===== config.mk =====
export PLATFORM = asap7
export DESIGN_NAME = ashl4_seq
export DESIGN_NICKNAME = d
export VERILOG_FILES = /design/src/rtl/ashl4_seq.sv
export SDC_FILE = /design/constraint.sdc
export NUM_CORES = 1
export LEC_CHECK = 0
export BUFFER_PORTS_ARGS = -buffer_cell BUFx4_ASAP7_75t_R
export CAP_MARGIN = 40
export CORE_MARGIN = 1
export CORE_UTILIZATION = 35
export CORNER = BC
export DETAILED_ROUTE_END_ITERATION = 8
export SLEW_MARGIN = 40
export SYNTH_ARGS = -nofsm -noshare
export SYNTH_HDL_FRONTEND = slang
export SYNTH_SLANG_ARGS = --single-unit

===== constraint.sdc =====
# times in ps, capacitances in fF
create_clock -name clk -period 240 [get_ports clk]
set_input_delay 48 -clock clk [delete_from_list [all_inputs] [get_ports clk]]
set_output_delay 48 -clock clk [all_outputs]
set_load 1 [all_outputs]

===== src/rtl/ashl4_seq.sv =====
// rtl/ashl4_seq.sv - sequential arithmetic left shifter, one bit per clock, with signed-overflow flag
//
// Ports:
//   clk   : rising-edge clock
//   rst   : asynchronous active-high reset; aborts any operation in flight
//   start : request a shift; a and shamt are captured on the same edge
//   a     : signed WIDTH-bit operand
//   shamt : shift amount, 0..2^SHW-1 (amounts of WIDTH or more give y=0)
//   y     : working/result register; final only while done=1 and until the next start
//   ovf   : sticky signed-overflow flag for the current operation
//   busy  : high while shifting
//   done  : one-cycle pulse marking y and ovf as final
module ashl4_seq #(
  parameter int WIDTH = 4,
  parameter int SHW   = 3
) (
  input  logic             clk,
  input  logic             rst,
  input  logic             start,
  input  logic [WIDTH-1:0] a,
  input  logic [SHW-1:0]   shamt,
  output logic [WIDTH-1:0] y,
  output logic             ovf,
  output logic             busy,
  output logic             done
);

  typedef enum logic [1:0] {
    S_IDLE  = 2'd0,
    S_SHIFT = 2'd1,
    S_DONE  = 2'd2
  } state_t;

  state_t           state_q, state_d;
  logic [WIDTH-1:0] y_q, y_d;
  logic             ovf_q, ovf_d;
  logic [SHW-1:0]   cnt_q, cnt_d;

  always_ff @(posedge clk or posedge rst) begin
    if (rst) begin
      state_q <= S_IDLE;
      y_q     <= '0;
      ovf_q   <= 1'b0;
      cnt_q   <= '0;
    end else begin
      state_q <= state_d;
      y_q     <= y_d;
      ovf_q   <= ovf_d;
      cnt_q   <= cnt_d;
    end
  end

  always_comb begin
    state_d = state_q;
    y_d     = y_q;
    ovf_d   = ovf_q;
    cnt_d   = cnt_q;

    unique case (state_q)
      S_IDLE, S_DONE: begin
        // DONE accepts a new start exactly like IDLE, so held start gives
        // back-to-back operations with no idle cycle in between.
        if (start) begin
          y_d     = a;
          cnt_d   = shamt;
          ovf_d   = 1'b0;
          state_d = (shamt != '0) ? S_SHIFT : S_DONE;
        end else begin
          state_d = S_IDLE;
        end
      end
      S_SHIFT: begin
        // A sign change on any single step means the true product no longer
        // fits; the flag is sticky so it survives later steps that shift
        // the offending bits out.
        y_d   = {y_q[WIDTH-2:0], 1'b0};
        ovf_d = ovf_q | (y_q[WIDTH-1] ^ y_q[WIDTH-2]);
        cnt_d = cnt_q - SHW'(1);
        if (cnt_q == SHW'(1)) begin
          state_d = S_DONE;
        end
      end
      default: begin
        state_d = S_IDLE;
      end
    endcase
  end

  assign y    = y_q;
  assign ovf  = ovf_q;
  assign busy = (state_q == S_SHIFT);
  assign done = (state_q == S_DONE);

endmodule

==> metrics.csv <==
metric,value,unit
ff2ff_setup_slack,85,ps
die_w,6.764,microns
cts_root_buf,BUFx2,
start_util,36.85,%
synth_area,7.946,sq um
maxCapViolCount,0,
wl,154,microns
overflow,0,
fin_skew,1.712,ps
routedWlPerCell,1.351,microns
pin_count,17,
drive_gt1_share,40.00,%
placed_cell_area,10.73,sq um
cts_resized,0,
worst-setup-path-type,reg2out,
placeableCoreArea,21.56,sq um
yosys.area.top_type,DFFASRHQNx1,
cts_setup_buffers,0,
required,192,ps
worst_path_max_delay_cell,DFFASRHQNx1,
viasPerCell,5.325,
finalHoldViolations,0,
leakage,5.043,nW
grt.total_usage,4.760,%
hpwl,123.6,microns
antenna_cells,0,
port_buffers,16,
slew_headroom,78.75,%
synth.area.top_cells,"DFFASRHQNx1 48%, AO32x1 5.9%, AO221x1 5.5%, INVx1 5.5%, AND3x1 4.4%",
r2r-end,cnt_q[2],
path_cells,INVx4 > AND2x4 > BUFx4,
ant_nets,0,
rows,17,
r2r_cells,3,
cp_data_arrival_time,154,ps
drt-initial-drc-count,20,
peakVddDrop,8.683,mV
netlist_instances,53,
fin_crit,201.7,ps
outcome,finished clean,
finalNetCount,91,
drv_slew,0,
hold_slack,34.74,ps
dieArea,45.75,sq um
cp-startpoint,state_q[0],
clk_pin_slew,15,ps
insertion_delay,30,ps
stdcell_area,11.12,sq um
synth.distinct_cells,23,
synth-seq-cells,10,
clk_path_buf_depth,2,
cp-start-kind,flop,
cp-end-kind,output pin,
cp-endpoint,busy,
cts-buffers-inserted,3,
rsz0062_at_grt,no,
first_pass_iters,2,
syn_to_final_growth,40.00,%
slowest_delay,69,ps
cts_htree_levels,1,
fp.dieH,6.764,microns
syn_avg_cell_area,0.1499,sq um
grt_max_degree,11,
worst_slew_pin_slew,68.00,ps
setup_tns,0,ps
setup_viol,0,
reg2reg_from,state_q[0],
first_global_vias,608,
grt_pass1_wl,262,microns
place.gp.congestion,0.4903,
yosysTopAreaCellShare,47.71,%
ys_seq_area_share,47.71,%
num_vias,607,
cts_tree,done,
powerDensity,36960,nW/um^2
cp.depth,3,
path_buf_inv,2,
hold_buffers,0,
crit_family,flip-flops,
hold_class,in2async,
clock.fmax,4959,MHz
yosys_warnings,1,
drc,0,
post-route-period-util,84.03,%
cts_sinks,10,
critPathMaxFanout,9,
state kept, by name, summed over array words and instances (netlist names):
register / cells
ovf: 1
y: 4
state_q: 2
cnt_q: 3
layer usage:
metal | global-route usage, % | up-vias | wire [microns]
M1 | - | 229 | -
M3 | 8.645 | 39 | 72
M4 | 2.214 | 13 | 15
M7 | 0 | - | 0
M5 | 2.562 | 0 | 10
M2 | 10.17 | 326 | 56
M6 | 0 | 0 | 0
Yosys cell counts:
library cell,count
AO21x1,1
INVx2,1
INVx1,10
AOI21x1,1
OR3x1,2
TIEHIx1,1
XOR2x2,1
AO221x2,1
AO222x2,1
XNOR2x2,1
OA21x2,1
AND2x4,1
AND2x2,3
BUFx6f,1
OAI21x1,2
AO32x1,4
BUFx3,1
DFFASRHQNx1,10
OR5x1,1
AND3x1,4
NAND2x2,1
AO221x1,3
INVx4,1
cell families after synthesis:
group / synth area share, %
compound gates: 22.39
xor+xnor: 4.037
buf+inv: 10.28
flops: 47.71
other cells: 0.5505
simple gates: 15.05
placed cells by master, fill, tap and decap left out:
cell / netlist / routed
BUFx4: 0 / 16
INVx1: 10 / 10
DFFASRHQNx1: 10 / 10
TIEHIx1: 1 / 10
AO32x1: 4 / 4
AND3x1: 4 / 4
AND2x2: 3 / 3
AO221x1: 3 / 3
BUFx2: 0 / 3
OR3x1: 2 / 2
OAI21x1: 2 / 2
NAND2x2: 1 / 1
INVx2: 1 / 1
OR5x1: 1 / 1
INVx4: 1 / 1
AND2x4: 1 / 1
AO21x1: 1 / 1
AO222x2: 1 / 1
OA21x2: 1 / 1
AOI21x1: 1 / 1
XNOR2x2: 1 / 1
AO221x2: 1 / 1
XOR2x2: 1 / 1
BUFx8: 0 / 1
metrics by stage:
stage	std cells	utilization [%]	worst slack, ps	total power, mW
finish	114	51.59	38.33	0.4111
global route	114	51.59	33.70	0.4262
detailed placement	110	49.76	72.97	0.3546
floorplan	62	-	110.7	0.3073
global placement	110	49.76	74.24	0.3537
CTS	114	51.59	38.84	0.4123
how the worst min path moves through the flow:
stage	end	cells after the start	start	slack, ps
2_1_floorplan	cnt_q[0]	1	cnt_q[0]	46
3_5_place_dp	ovf	2	ovf	47
5_1_grt	cnt_q[1]	2	rst	35
6_report	cnt_q[1]	2	rst	35
4_1_cts	cnt_q[1]	2	rst	36
3_3_place_gp	ovf	2	ovf	47
final cells by class:
class / instances / area, sq um
Timing Repair Buffer: 16 / 1.633
Inverter: 12 / 0.5832
Fill cell: 133 / 10.44
Clock buffer: 4 / 0.3937
Tie cell: 10 / 0.4374
Tap cell: 34 / 0.9914
Multi-Input combinational cell: 28 / 3.295
Sequential cell: 10 / 3.791
report_power, final:
group          switching, mW  leakage [nW]  total [mW]  internal [mW]
Clock                 0.0228         0.283      0.0582         0.0353
Sequential            0.0366          1.15       0.145          0.108
Combinational         0.0831          3.61       0.208          0.125
Total                  0.143          5.04       0.411          0.269
Power figures use the tool's default switching activity.
